`src/rtl/btn_pkg.sv`:
```
// Shared types and default timing for the front-panel button conditioner.
// Holds the channel FSM encoding and counter-width helpers.
package btn_pkg;

    typedef enum logic [1:0] {
        IDLE  = 2'd0,
        DEB_P = 2'd1,
        HELD  = 2'd2,
        DEB_R = 2'd3
    } btn_state_t;

    localparam int DEF_N           = 4;
    localparam int DEF_TICK_CYC    = 1000;
    localparam int DEF_DEBOUNCE_MS = 20;
    localparam int DEF_LONG_MS     = 500;
    localparam int DEF_REP_SLOW_MS = 100;
    localparam int DEF_REP_FAST_MS = 50;
    localparam int DEF_FAST_AFTER  = 8;
    localparam int DEF_ACTIVE_LOW  = 0;

    // Bits needed to hold 0..maxv, never less than one.
    function automatic int cnt_w(input int maxv);
        return (maxv < 1) ? 1 : $clog2(maxv + 1);
    endfunction

    function automatic int max_i(input int a, input int b);
        return (a > b) ? a : b;
    endfunction

endpackage

```
`src/rtl/btn_repeat_ch.sv`:
```
// One button channel: synchroniser, debounce FSM, hold timing.
// All timing advances on the shared ms tick; pulses are registered.
module btn_repeat_ch
    import btn_pkg::*;
#(
    parameter int DEBOUNCE_MS = DEF_DEBOUNCE_MS,
    parameter int LONG_MS     = DEF_LONG_MS,
    parameter int REP_SLOW_MS = DEF_REP_SLOW_MS,
    parameter int REP_FAST_MS = DEF_REP_FAST_MS,
    parameter int FAST_AFTER  = DEF_FAST_AFTER,
    parameter int ACTIVE_LOW  = DEF_ACTIVE_LOW
) (
    input  logic clk,
    input  logic rst,
    input  logic en,
    input  logic tick,
    input  logic btn_in,
    output logic level,
    output logic press,
    output logic release_p,
    output logic long_p,
    output logic repeat_p
);

    localparam int DW = cnt_w(DEBOUNCE_MS);
    localparam int HW = cnt_w(max_i(LONG_MS, REP_SLOW_MS));
    localparam int RW = cnt_w(FAST_AFTER);

    localparam logic [DW-1:0] DEB_LAST = DW'(DEBOUNCE_MS - 1);
    localparam logic [HW-1:0] LONG_V   = HW'(LONG_MS);
    localparam logic [HW-1:0] SLOW_V   = HW'(REP_SLOW_MS);
    localparam logic [HW-1:0] FAST_V   = HW'(REP_FAST_MS);
    localparam logic [RW-1:0] FAST_N   = RW'(FAST_AFTER);

    logic s1;
    logic s2;
    logic s;

    btn_state_t state;
    btn_state_t state_n;

    logic [DW-1:0] dcnt;
    logic [DW-1:0] dcnt_n;
    logic [HW-1:0] hcnt;
    logic [HW-1:0] hcnt_n;
    logic [HW-1:0] pcnt;
    logic [HW-1:0] pcnt_n;
    logic [RW-1:0] rcnt;
    logic [RW-1:0] rcnt_n;

    logic [HW-1:0] h_inc;
    logic [HW-1:0] p_inc;
    logic [HW-1:0] period;

    logic lvl_n;
    logic press_n;
    logic rel_n;
    logic long_n;
    logic rep_n;

    // Two-flop synchroniser; keeps running while en is low
    always_ff @(posedge clk) begin
        if (rst) begin
            s1 <= 1'b0;
            s2 <= 1'b0;
        end else begin
            s1 <= btn_in;
            s2 <= s1;
        end
    end

    assign s = (ACTIVE_LOW != 0) ? ~s2 : s2;

    assign h_inc  = hcnt + 1'b1;
    assign p_inc  = pcnt + 1'b1;
    assign period = (rcnt == FAST_N) ? FAST_V : SLOW_V;

    // Next state, counters and pulse requests
    always_comb begin
        state_n = state;
        dcnt_n  = dcnt;
        hcnt_n  = hcnt;
        pcnt_n  = pcnt;
        rcnt_n  = rcnt;
        press_n = 1'b0;
        rel_n   = 1'b0;
        long_n  = 1'b0;
        rep_n   = 1'b0;

        if (!en) begin
            state_n = IDLE;
        end else begin
            unique case (state)
                IDLE: begin
                    if (s) begin
                        state_n = DEB_P;
                        dcnt_n  = '0;
                    end
                end
                DEB_P: begin
                    if (!s) begin
                        state_n = IDLE;
                    end else if (tick) begin
                        if (dcnt == DEB_LAST) begin
                            state_n = HELD;
                            press_n = 1'b1;
                            hcnt_n  = '0;
                            pcnt_n  = '0;
                            rcnt_n  = '0;
                        end else begin
                            dcnt_n = dcnt + 1'b1;
                        end
                    end
                end
                HELD: begin
                    if (!s) begin
                        state_n = DEB_R;
                        dcnt_n  = '0;
                    end else if (tick) begin
                        if (hcnt != LONG_V) begin
                            hcnt_n = h_inc;
                            long_n = (h_inc == LONG_V);
                        end else if (p_inc == period) begin
                            pcnt_n = '0;
                            rep_n  = 1'b1;
                            if (rcnt != FAST_N) begin
                                rcnt_n = rcnt + 1'b1;
                            end
                        end else begin
                            pcnt_n = p_inc;
                        end
                    end
                end
                DEB_R: begin
                    if (s) begin
                        state_n = HELD;
                    end else if (tick) begin
                        if (dcnt == DEB_LAST) begin
                            state_n = IDLE;
                            rel_n   = 1'b1;
                        end else begin
                            dcnt_n = dcnt + 1'b1;
                        end
                    end
                end
                default: begin
                    state_n = IDLE;
                end
            endcase
        end

        lvl_n = (state_n == HELD) || (state_n == DEB_R);
    end

    // FSM and counter registers
    always_ff @(posedge clk) begin
        if (rst) begin
            state <= IDLE;
            dcnt  <= '0;
            hcnt  <= '0;
            pcnt  <= '0;
            rcnt  <= '0;
        end else begin
            state <= state_n;
            dcnt  <= dcnt_n;
            hcnt  <= hcnt_n;
            pcnt  <= pcnt_n;
            rcnt  <= rcnt_n;
        end
    end

    // Registered level and one-clock pulses
    always_ff @(posedge clk) begin
        if (rst) begin
            level     <= 1'b0;
            press     <= 1'b0;
            release_p <= 1'b0;
            long_p    <= 1'b0;
            repeat_p  <= 1'b0;
        end else begin
            level     <= lvl_n;
            press     <= press_n;
            release_p <= rel_n;
            long_p    <= long_n;
            repeat_p  <= rep_n;
        end
    end

endmodule

```
`src/rtl/btn_repeat_bank.sv`:
```
// N-channel push-button conditioner with long-press and auto-repeat.
// One shared ms prescaler drives every channel's timing.
module btn_repeat_bank
    import btn_pkg::*;
#(
    parameter int N           = DEF_N,
    parameter int TICK_CYC    = DEF_TICK_CYC,
    parameter int DEBOUNCE_MS = DEF_DEBOUNCE_MS,
    parameter int LONG_MS     = DEF_LONG_MS,
    parameter int REP_SLOW_MS = DEF_REP_SLOW_MS,
    parameter int REP_FAST_MS = DEF_REP_FAST_MS,
    parameter int FAST_AFTER  = DEF_FAST_AFTER,
    parameter int ACTIVE_LOW  = DEF_ACTIVE_LOW
) (
    input  logic         clk,
    input  logic         rst,
    input  logic         en,
    input  logic [N-1:0] btn_in,
    output logic [N-1:0] level,
    output logic [N-1:0] press,
    output logic [N-1:0] release_p,
    output logic [N-1:0] long_p,
    output logic [N-1:0] repeat_p
);

    localparam int PW = cnt_w(TICK_CYC - 1);
    localparam logic [PW-1:0] P_LAST = PW'(TICK_CYC - 1);

    logic [PW-1:0] pcnt;
    logic          tick;

    assign tick = (pcnt == P_LAST);

    // Free-running ms prescaler, independent of en
    always_ff @(posedge clk) begin
        if (rst) begin
            pcnt <= '0;
        end else if (tick) begin
            pcnt <= '0;
        end else begin
            pcnt <= pcnt + 1'b1;
        end
    end

    for (genvar g = 0; g < N; g++) begin : g_ch
        btn_repeat_ch #(
            .DEBOUNCE_MS (DEBOUNCE_MS),
            .LONG_MS     (LONG_MS),
            .REP_SLOW_MS (REP_SLOW_MS),
            .REP_FAST_MS (REP_FAST_MS),
            .FAST_AFTER  (FAST_AFTER),
            .ACTIVE_LOW  (ACTIVE_LOW)
        ) u_ch (
            .clk       (clk),
            .rst       (rst),
            .en        (en),
            .tick      (tick),
            .btn_in    (btn_in[g]),
            .level     (level[g]),
            .press     (press[g]),
            .release_p (release_p[g]),
            .long_p    (long_p[g]),
            .repeat_p  (repeat_p[g])
        );
    end

endmodule

```
`config.mk`:
```
export PLATFORM = ihp-sg13g2
export DESIGN_NAME = btn_repeat_bank
export DESIGN_NICKNAME = d
export VERILOG_FILES = /design/src/rtl/btn_pkg.sv /design/src/rtl/btn_repeat_ch.sv /design/src/rtl/btn_repeat_bank.sv
export SDC_FILE = /design/constraint.sdc
export NUM_CORES = 1
export LEC_CHECK = 0
export ABC_AREA = 1
export BUFFER_PORTS_ARGS = -buffer_cell sg13g2_buf_2
export CAP_MARGIN = 20
export CORE_ASPECT_RATIO = 0.5
export CORE_UTILIZATION = 25
export CTS_BUF_LIST = sg13g2_buf_16
export CTS_CLUSTER_SIZE = 6
export DETAILED_ROUTE_END_ITERATION = 10
export PLACE_DENSITY = 0.45
export SLEW_MARGIN = 20
export SYNTH_ARGS = -nofsm -noshare
export SYNTH_HDL_FRONTEND = slang
export SYNTH_SLANG_ARGS = --single-unit
```
`constraint.sdc`:
```
create_clock -name clk -period 3.1 [get_ports clk]
set_clock_uncertainty 0.15 [all_clocks]
set_input_delay 0.62 -clock clk [delete_from_list [all_inputs] [get_ports clk]]
set_output_delay 0.62 -clock clk [all_outputs]
set_load 0.01 [all_outputs]
```
==> results.cfg, run 1 <==
[critical_path]
reg2reg_depth = 9
reg2reg_slack_ps = 1090
max_stage_delay_ps = 390
end_kind = flop
r2r-end = g_ch[1].u_ch.rcnt[0]
cp_top_family = simple AND/OR/NAND/NOR gates
critPathSlowestCell = nand3_1
critical_path.cell_chain = nand3_1, nor2_1, nand3_1, nor2_2, nand2_1, nor2_1, nand4_1, a21oi_1, nor2b_1
critPathKind = flop to flop
critPathLaunchType = flop
arrival_ps = 2030
crit_fanout = 7
cp.required_ps = 3120
path_buf_inv = 0
reg2reg_from = pcnt[6]

[die]
die_height_microns = 209
row_count = 45
core_sq_mm = 0.0591
dieArea_sq_mm = 0.0801
tapCellCount = 0
die_w_microns = 383
start_util = 0.256
ioPinCount = 27

[global_route]
grt_usage = 0.0435
grt_pass1_vias = 7196
grt_pass1_wl_mm = 42.5
grt_overflow = 0
antenna_found_initial = 0
grt_max_degree = 17

[cts]
insertion_delay_ps = 300
cts_root_buf = buf_16
h-tree-depth = 5
cts_buffers = 49
cts_resized = 0
postCtsSetupRepairBufs = 0
holdBufCountCts = 0
clockBufferDepth = 3
clk_pin_slew_ps = 20
cts_tree = done
cts.sinks = 150

[hold_path]
whs_endpoint = g_ch[3].u_ch.s
worst_hold_path_type = flop to flop
min_from = g_ch[3].u_ch.s1
whs_path_depth = 1

[final_layout]
fin_nets = 1303
layout_commonest_cell = nand2_1
drive_above_1_share = 0.0851
final_cell_count_no_fill = 1304
area_delta_synth_final_pct = 22.5
layout.cells.most_common_list = nand2_1, dfrbpq_1, tiehi
diodes = 0

[sta]
setup_viol = 0
timing.setup.tns_ps = 0
finalHoldViolCount = 0
grt_setup_unrepaired = no
finalCritPeriodShare = 0.648
fmax_mhz = 498
drv_fanout = 1
timing.hold.ws_ps = 106
post-route-min-period_ps = 2010
setup_ws_ps = 1090
maxSlewViolCount = 0
max_slew_margin = 0.835
max_slew.worst_pin.slew_ps = 415

[route]
drt-total-wl_mm = 25.7
firstDrtPassIters = 4
drt_iter0_drc = 293
route.metal4.wl_microns = 219
drc = 0
routed_wire_length_per_instance_microns = 19.7
drt-vias-per-instance = 5.34
routed-via-count = 6969
ant_nets = 0
wl_metal3_mm = 11.5
wl_metal2_mm = 14.0

[synth]
synth.top_cells.by_area = dfrbpq_1, nand2_1, a21oi_1, nor2_1, inv_1
synth_top_area_frac = 0.485
synth_top_area_cell = dfrbpq_1
synthCells = 1091
syn_area_per_cell_sq_um = 13.9
ys_types = 34
synth_area_sq_mm = 0.0151
ys_seq_area_frac = 0.485
yosys_warnings = 1
synth_seq_cells = 150

[place]
place_inst = 1245
post-place-ws_ps = 786
place.gp.congestion = 0.436
port_buffers = 26
hpwl_mm = 19.3

[status]
failed_checks = max-fanout violations
status = finished, violations left

[power_and_ir_drop]
peakVddDrop_v = 0.00606
power_density_mw_per_mm2 = 314
p_leak_uw = 2.61

[job]
cap_violations = 0
==> worst register-to-register path, stage delays in order, from the launching register on <==
cell and delay [ps]:
dfrbpq_1 190, nand3_1 110, nor2_1 140, nand3_1 390
nor2_2 210, nand2_1 220, nor2_1 90, nand4_1 190
a21oi_1 100, nor2b_1 100
==> power breakdown <==
part / total (uW) / switching, uW / internal, uW
clock network: 3120 / 825 / 2300
logic: 68.2 / 53.7 / 14.4
registers: 2640 / 5.15 / 2640
==> Yosys cell counts, drive strengths merged <==
master / number
nand3b: 4
xnor2: 19
nor2: 135
inv: 130
tiehi: 1
a22oi: 5
o21ai: 44
and3: 7
xor2: 4
a221oi: 2
or2: 1
nor2b: 41
buf: 52
nand4: 12
a21o: 2
and2: 8
nand3: 61
nand2: 192
nor4: 11
nand2b: 23
dfrbpq: 150
nor3: 76
a21oi: 111
==> kinds of logic (layout without fill, tap and decap cells) <==
family,after synthesis,after routing,share of synthesized area
DFF,150,150,0.485
other,1,150,0.000479
AOI/OAI and AO/OA,164,164,0.101
xor gates and xnor gates,23,23,0.0220
buffers and inverters,182,246,0.0751
and+or+nand+nor,571,571,0.316
==> flip-flops by register name, indices dropped and copies added, names as in the netlist, 4 cells and up <==
signal / cells
g_ch.u_ch.s1: 4
g_ch.u_ch.rcnt: 16
g_ch.u_ch.hcnt: 36
g_ch.u_ch.repeat_p: 4
g_ch.u_ch.state: 6
g_ch.u_ch.dcnt: 20
g_ch.u_ch.long_p: 4
g_ch.u_ch.press: 4
g_ch.u_ch.release_p: 4
g_ch.u_ch.s: 4
pcnt: 10
g_ch.u_ch.pcnt: 36
==> worst max path at each step <==
| stage | start | to | cells past startpoint |
|---|---|---|---|
| 2_1_floorplan | en | g_ch[2].u_ch.rcnt[0] | 11 |
| 3_3_place_gp | en | g_ch[1].u_ch.rcnt[0] | 8 |
| 3_5_place_dp | en | g_ch[1].u_ch.rcnt[0] | 8 |
| 4_1_cts | pcnt[6] | g_ch[1].u_ch.rcnt[0] | 9 |
| 5_1_grt | pcnt[8] | g_ch[1].u_ch.rcnt[0] | 9 |
| 6_report | pcnt[6] | g_ch[1].u_ch.rcnt[0] | 9 |
==> metal layers <==
metal,part of all wire,global-route usage
Metal2,0.55,0.105
Metal3,0.45,0.0725
Metal4,0.0085,0
Metal5,0.000078,0
==> cell type report <==
| class | instances | area, sq um |
|---|---|---|
| tie cells | 150 | 1090 |
| multi-input cells | 758 | 6650 |
| clock buffers | 49 | 2220 |
| clock inverters | 10 | 54.4 |
| fillers | 3956 | 40600 |
| flip-flops and latches | 150 | 7350 |
| inverters | 130 | 724 |
| repair buffers | 57 | 461 |
==> through the flow <==
stage          area [sq um]   util  total power, uW
3_3_place_gp          16300  0.275             2730
4_1_cts               18600  0.314             5890
6_report              18600  0.314             5830
5_1_grt               18600  0.314             5990
3_5_place_dp          16300  0.275             2730
2_1_floorplan         16200      -             2710
No activity file was read; power rests on OpenSTA's default activity.
==> inputs of run 2 (changes only) <==
ABC_AREA = 0   (was 1)
clock period = 2 ns   (was 3.1 ns; I/O delays follow)
==> results.cfg, run 2 <==
[status]
status = finished, violations left
failed_checks = max-fanout violations

[place]
place.gp.congestion = 0.444
port_buffers = 26
place_inst = 1318
hpwl_mm = 25.5

[cts]
postCtsSetupRepairBufs = 0
cts.sinks = 150
holdBufCountCts = 0
insertion_delay_ps = 300
cts_resized = 0
clk_pin_slew_ps = 20
cts_root_buf = buf_16
cts_tree = done
h-tree-depth = 5
clockBufferDepth = 3
cts_buffers = 49

[die]
core_sq_mm = 0.0672
dieArea_sq_mm = 0.0896
die_w_microns = 406
start_util = 0.256
tapCellCount = 0
row_count = 48
die_height_microns = 221
ioPinCount = 27

[global_route]
grt_pass1_vias = 8514
grtUsagemetal2 = 0.119
antenna_found_initial = 0
grt-busiest-layer = Metal2
grt_max_degree = 17
use_metal3 = 0.0825
grt_usage = 0.0496
grt_overflow = 0
grt_pass1_wl_mm = 53.6
metal4_usage = 0.000382

[critical_path]
r2r-end = g_ch[2].u_ch.hcnt[2]
crit_fanout = 6
cp.required_ps = 2010
crit_start = pcnt[8]
reg2reg_slack_ps = 180
critPathSlowestCell = nand3b_1
critPathLaunchType = flop
critical_path.cell_chain = nor2b_1, nand4_1, nor2_1, buf_1, nand3b_1, nand2_1, a21oi_1
max_stage_delay_ps = 270
reg2reg_from = pcnt[8]
critPathKind = flop to flop
reg2reg_depth = 7
arrival_ps = 1830
end_kind = flop

[final_layout]
fin_nets = 1376
drive_above_1_share = 0.0675
layout.cells.most_common_list = dfrbpq_1, tiehi, nand2_1
largestRegisters = g_ch.u_ch.hcnt x36, g_ch.u_ch.pcnt x36, g_ch.u_ch.dcnt x20
final_cell_count_no_fill = 1377
diodes = 0
area_delta_synth_final_pct = 17.2

[power_and_ir_drop]
peakVddDrop_v = 0.00568
p_leak_uw = 3.03
power_density_mw_per_mm2 = 449

[route]
drt-vias-per-instance = 6.12
routed-via-count = 8421
wl_metal3_mm = 15.4
drc = 0
drt_iter0_drc = 347
route.metal4.wl_microns = 538
routed_wire_length_per_instance_microns = 24.5
ant_nets = 0
firstDrtPassIters = 4
wl_metal2_mm = 17.8
drt-total-wl_mm = 33.7

[sta]
max_slew_margin = 0.784
finalHoldViolCount = 0
timing.setup.tns_ps = 0
max_slew.worst_pin.slew_ps = 541
fmax_mhz = 550
drv_fanout = 1
maxSlewViolCount = 0
grt_setup_unrepaired = no
post-route-min-period_ps = 1820
finalCritPeriodShare = 0.909
setup_viol = 0

[synth]
synth_seq_cells = 150
yosys_warnings = 1
synthCells = 1193
synth_top_area_frac = 0.427
synth.top_cells.by_area = dfrbpq_1, o21ai_1, a21oi_1, nand2_1, nor2_1
synth_flop_cell = dfrbpq_1
synth_top_area_cell = dfrbpq_1
synth_common_cells = dfrbpq_1, nand2_1, nor2_1
ys_seq_area_frac = 0.427
syn_area_per_cell_sq_um = 14.4
yosysMostFrequentCell = dfrbpq_1
ys_types = 35
synth_area_sq_mm = 0.0172

[hold_path]
whs_path_depth = 2
worst_hold_path_type = input port to flop
min_from = btn_in[0]
whs_endpoint = g_ch[0].u_ch.s1

[job]
cap_violations = 0
==> run 2: layout make-up <==
type                       instances  area (sq um)
sequential                       150          7350
inverter                          47           256
timing repair buffer             109           853
clock inverter                    10          54.4
clock buffer                      49          2220
multi-input combinational        862          8370
fill                            4503         47000
tie                              150          1090
==> run 2: worst max-delay path, delay by kind of cell, from the launching register on <==
family / cells / cell delay, ps
AO/OA/AOI/OAI: 1 / 70
flip-flops: 1 / 210
buffers and inverters: 1 / 230
AND/OR/NAND/NOR: 5 / 1030
==> run 2: metrics by stage <==
stage | setup slack (ps) | area, sq um | total power [uW] | util | hold slack, ps
after floorplan | 276 | 18300 | 4200 | - | 96.4
after global placement | 118 | 17900 | 4230 | 0.266 | 99.4
after detailed placement | 88.0 | 17900 | 4230 | 0.266 | 103
after CTS | 142 | 20200 | 9140 | 0.300 | 56.3
after global routing | 29.4 | 20200 | 9300 | 0.300 | 50.3
final | 181 | 20200 | 9070 | 0.300 | 103
==> run 2: per-layer routing <==
metal,share of wire,up-vias
Metal1,-,4451
Metal2,0.53,3877
Metal3,0.46,93
Metal4,0.016,0
Metal5,0,-
==> run 2: power breakdown <==
group / switching, uW / total [uW] / internal [uW]
clock network: 1300 / 4860 / 3560
logic: 88.8 / 114 / 24.8
registers: 9.30 / 4090 / 4080
==> run 2: how the worst max path moves through the flow <==
stage / depth (start not counted) / slack [ps] / to
3_3_place_gp: 7 / 120 / g_ch[1].u_ch.pcnt[5]
3_5_place_dp: 7 / 90 / g_ch[1].u_ch.hcnt[5]
5_1_grt: 6 / 30 / g_ch[3].u_ch.pcnt[7]
6_report: 7 / 180 / g_ch[2].u_ch.hcnt[2]
2_1_floorplan: 10 / 280 / g_ch[1].u_ch.hcnt[7]
4_1_cts: 7 / 140 / g_ch[2].u_ch.hcnt[2]
==> run 2: kinds of logic (layout without fill, tap and decap cells) <==
logic type,count (synthesis),after routing,share of synthesized area
AND/OR/NAND/NOR,608,608,0.332
AO/OA/AOI/OAI,225,225,0.128
buffers and inverters,180,215,0.0870
flip-flops,150,150,0.427
XOR/XNOR,24,24,0.0202
multiplexers,5,5,0.00527
other,1,150,0.000421
==> inputs of run 3 (changes only) <==
PLACE_DENSITY = unset   (was 0.45)
SYNTH_HIERARCHICAL = 1   (was unset)
clock period = 1.84 ns   (was 2 ns; I/O delays follow)
==> results.cfg, run 3 <==
[status]
status = finished, violations left
failed_checks = max-fanout violations, negative setup slack

[sta]
fmax_mhz = 540
setup_ws_ps = -12.1
max_slew.worst_pin.slew_ps = 333
post-route-min-period_ps = 1850
setup_viol = 2
finalHoldViolCount = 0
maxSlewViolCount = 0
max_slew_margin = 0.867
drv_fanout = 1
finalCritPeriodShare = 1.01
timing.hold.ws_ps = 85.4
grt_setup_unrepaired = yes

[place]
post-place-ws_ps = -37.1
port_buffers = 26
place.gp.congestion = 0.436
place_area_sq_mm = 0.0180
hpwl_mm = 20.0

[die]
die_height_microns = 216
core_sq_mm = 0.0642
ioPinCount = 27
start_util = 0.255
die_w_microns = 397
tapCellCount = 0
row_count = 47
dieArea_sq_mm = 0.0857

[power_and_ir_drop]
p_int_uw = 8370
seq_power_share = 0.452
pwr-share-comb = 0.017
power_density_mw_per_mm2 = 463
p_leak_uw = 2.79
peakVddDrop_v = 0.00974
clockPowerShare = 0.531
switching_share = 0.150
power_switching_uw = 1480

[global_route]
grt_pass1_wl_mm = 45.4
grt_pass1_vias = 7964
metal4_usage = 0
grt_usage = 0.0420
use_metal3 = 0.0659
grt_max_degree = 17
grtUsagemetal2 = 0.107
antenna_found_initial = 0
grt-busiest-layer = Metal2
grt_overflow = 0

[cts]
h-tree-depth = 5
insertion_delay_ps = 290
holdBufCountCts = 0
cts.sinks = 150
cts_buffers = 49
clk_pin_slew_ps = 20
cts_tree = done
clockBufferDepth = 3
cts_root_buf = buf_16

[synth]
synth_common_cells = dfrbpq_1, nor2_1, o21ai_1
ys_seq_area_frac = 0.449
synth_seq_cells = 150
synth_top_area_cell = dfrbpq_1
synthCells = 1107
yosysMostFrequentCell = dfrbpq_1
synth_area_sq_mm = 0.0164
synth.top_cells.by_area = dfrbpq_1, nor2_1, o21ai_1, a21oi_1, nand2_1
syn_area_per_cell_sq_um = 14.8
synth_flop_cell = dfrbpq_1
ys_types = 36
yosys_warnings = 7
synth_top_area_frac = 0.449

[hold_path]
whs_endpoint = g_ch[2].u_ch/s1
worst_hold_path_type = input port to flop
min_from = btn_in[2]
whs_path_depth = 2

[final_layout]
fill_cells = 4204
area_delta_synth_final_pct = 29.9
fin_util = 0.331
fin_nets = 1450
largestRegisters = g_ch.u_ch/hcnt x36, g_ch.u_ch/pcnt x36, g_ch.u_ch/dcnt x20
layout.cells.most_common_list = tiehi, dfrbpq_1, nor2_1
layout_commonest_cell = tiehi
stdcell_area_sq_mm = 0.0213
diodes = 0
multiInputGateArea_sq_mm = 0.00859
final-seq-area_sq_mm = 0.00735
drive_above_1_share = 0.140

[critical_path]
cp.required_ps = 1860
crit_fanout = 7
crit_start = pcnt[7]
end_kind = flop
reg2reg_depth = 12
reg2reg_slack_ps = -10
critPathKind = flop to flop
arrival_ps = 1870
r2r-end = g_ch[0].u_ch/pcnt[4]
reg2reg_from = pcnt[7]
critPathLaunchType = flop

[route]
drc = 0
firstDrtPassIters = 5
drt-vias-per-instance = 5.74
drt_iter0_drc = 370
drt-total-wl_mm = 28.8
ant_nets = 0
routed-via-count = 8331
routed_wire_length_per_instance_microns = 19.8

[job]
cap_violations = 0
run 3: cell types whose count changed after synthesis, moves of 10 or more:
cell,delta
a221oi_1,-10
and2_1,-10
and4_1,-11
buf_1,-58
buf_2,-25
buf_4,-12
inv_1,+14
nand2_1,-24
nand2b_1,+12
nand4_1,-20
nor2_1,+36
xnor2_1,+19
run 3: per-layer routing:
metal | routed length [microns] | vias up | part of all wire
Metal4 | 501 | 0 | 0.017
Metal1 | - | 4519 | -
Metal5 | 0 | - | 0
Metal3 | 11700 | 121 | 0.41
Metal2 | 16500 | 3691 | 0.57
run 3: power groups by stage:
stage	registers, uW	clock network [uW]	logic, uW
after global placement	4480	0	148
final	4450	5230	167
after detailed placement	4480	0	148
after floorplan	4480	0	101
after global routing	4450	5450	190
after CTS	4450	5290	149
run 3: worst max-delay path by stage:
stage               slack (ps)                    to  cells past startpoint
floorplan                  -90  g_ch[3].u_ch/rcnt[3]                      9
global placement             6  g_ch[2].u_ch/pcnt[2]                      8
detailed placement         -40  g_ch[2].u_ch/pcnt[8]                     10
CTS                         -6  g_ch[1].u_ch/rcnt[0]                     12
global route              -150  g_ch[1].u_ch/rcnt[0]                     12
finish                     -10  g_ch[0].u_ch/pcnt[4]                     12
run 3: kinds of logic after synthesis:
group	synth area share
xor+xnor	0.0311
mux	0.0103
buf+inv	0.0460
compound gates	0.141
other cells	0.00222
flops	0.449
simple gates	0.320
run 3: critical path, stage by stage, from the launching register on:
cell and delay, ps:
dfrbpq_1 170, and2_2 110, nand4_1 160, nor2_2 130
buf_8 110, buf_1 70, and2_1 110, o21ai_1 100
a21o_2 200, o21ai_1 120, buf_2 140, nor2_2 40
or3_1 140
run 3: through the flow:
step	power [uW]	std cells	TNS (ps)
4_1_cts	9900	1396	-6.09
6_report	9850	1452	-20.3
2_1_floorplan	4580	1252	-207
3_5_place_dp	4630	1331	-67.3
3_3_place_gp	4630	1331	0
5_1_grt	10100	1452	-4510
run 3: final cells by class:
type | count | area share
clock buffers | 49 | 0.105
clock inverters | 11 | 0.00282
inverters | 61 | 0.0156
multi-input cells | 853 | 0.404
flip-flops and latches | 150 | 0.346
tie cells | 150 | 0.0512
repair buffers | 178 | 0.0754
run 3: timing repair:
action	4_1_cts	5_1_grt
gates resized for setup	1	86
setup buffers	5	56
pin swaps	4	61
endpoints found under the setup margin	12	93
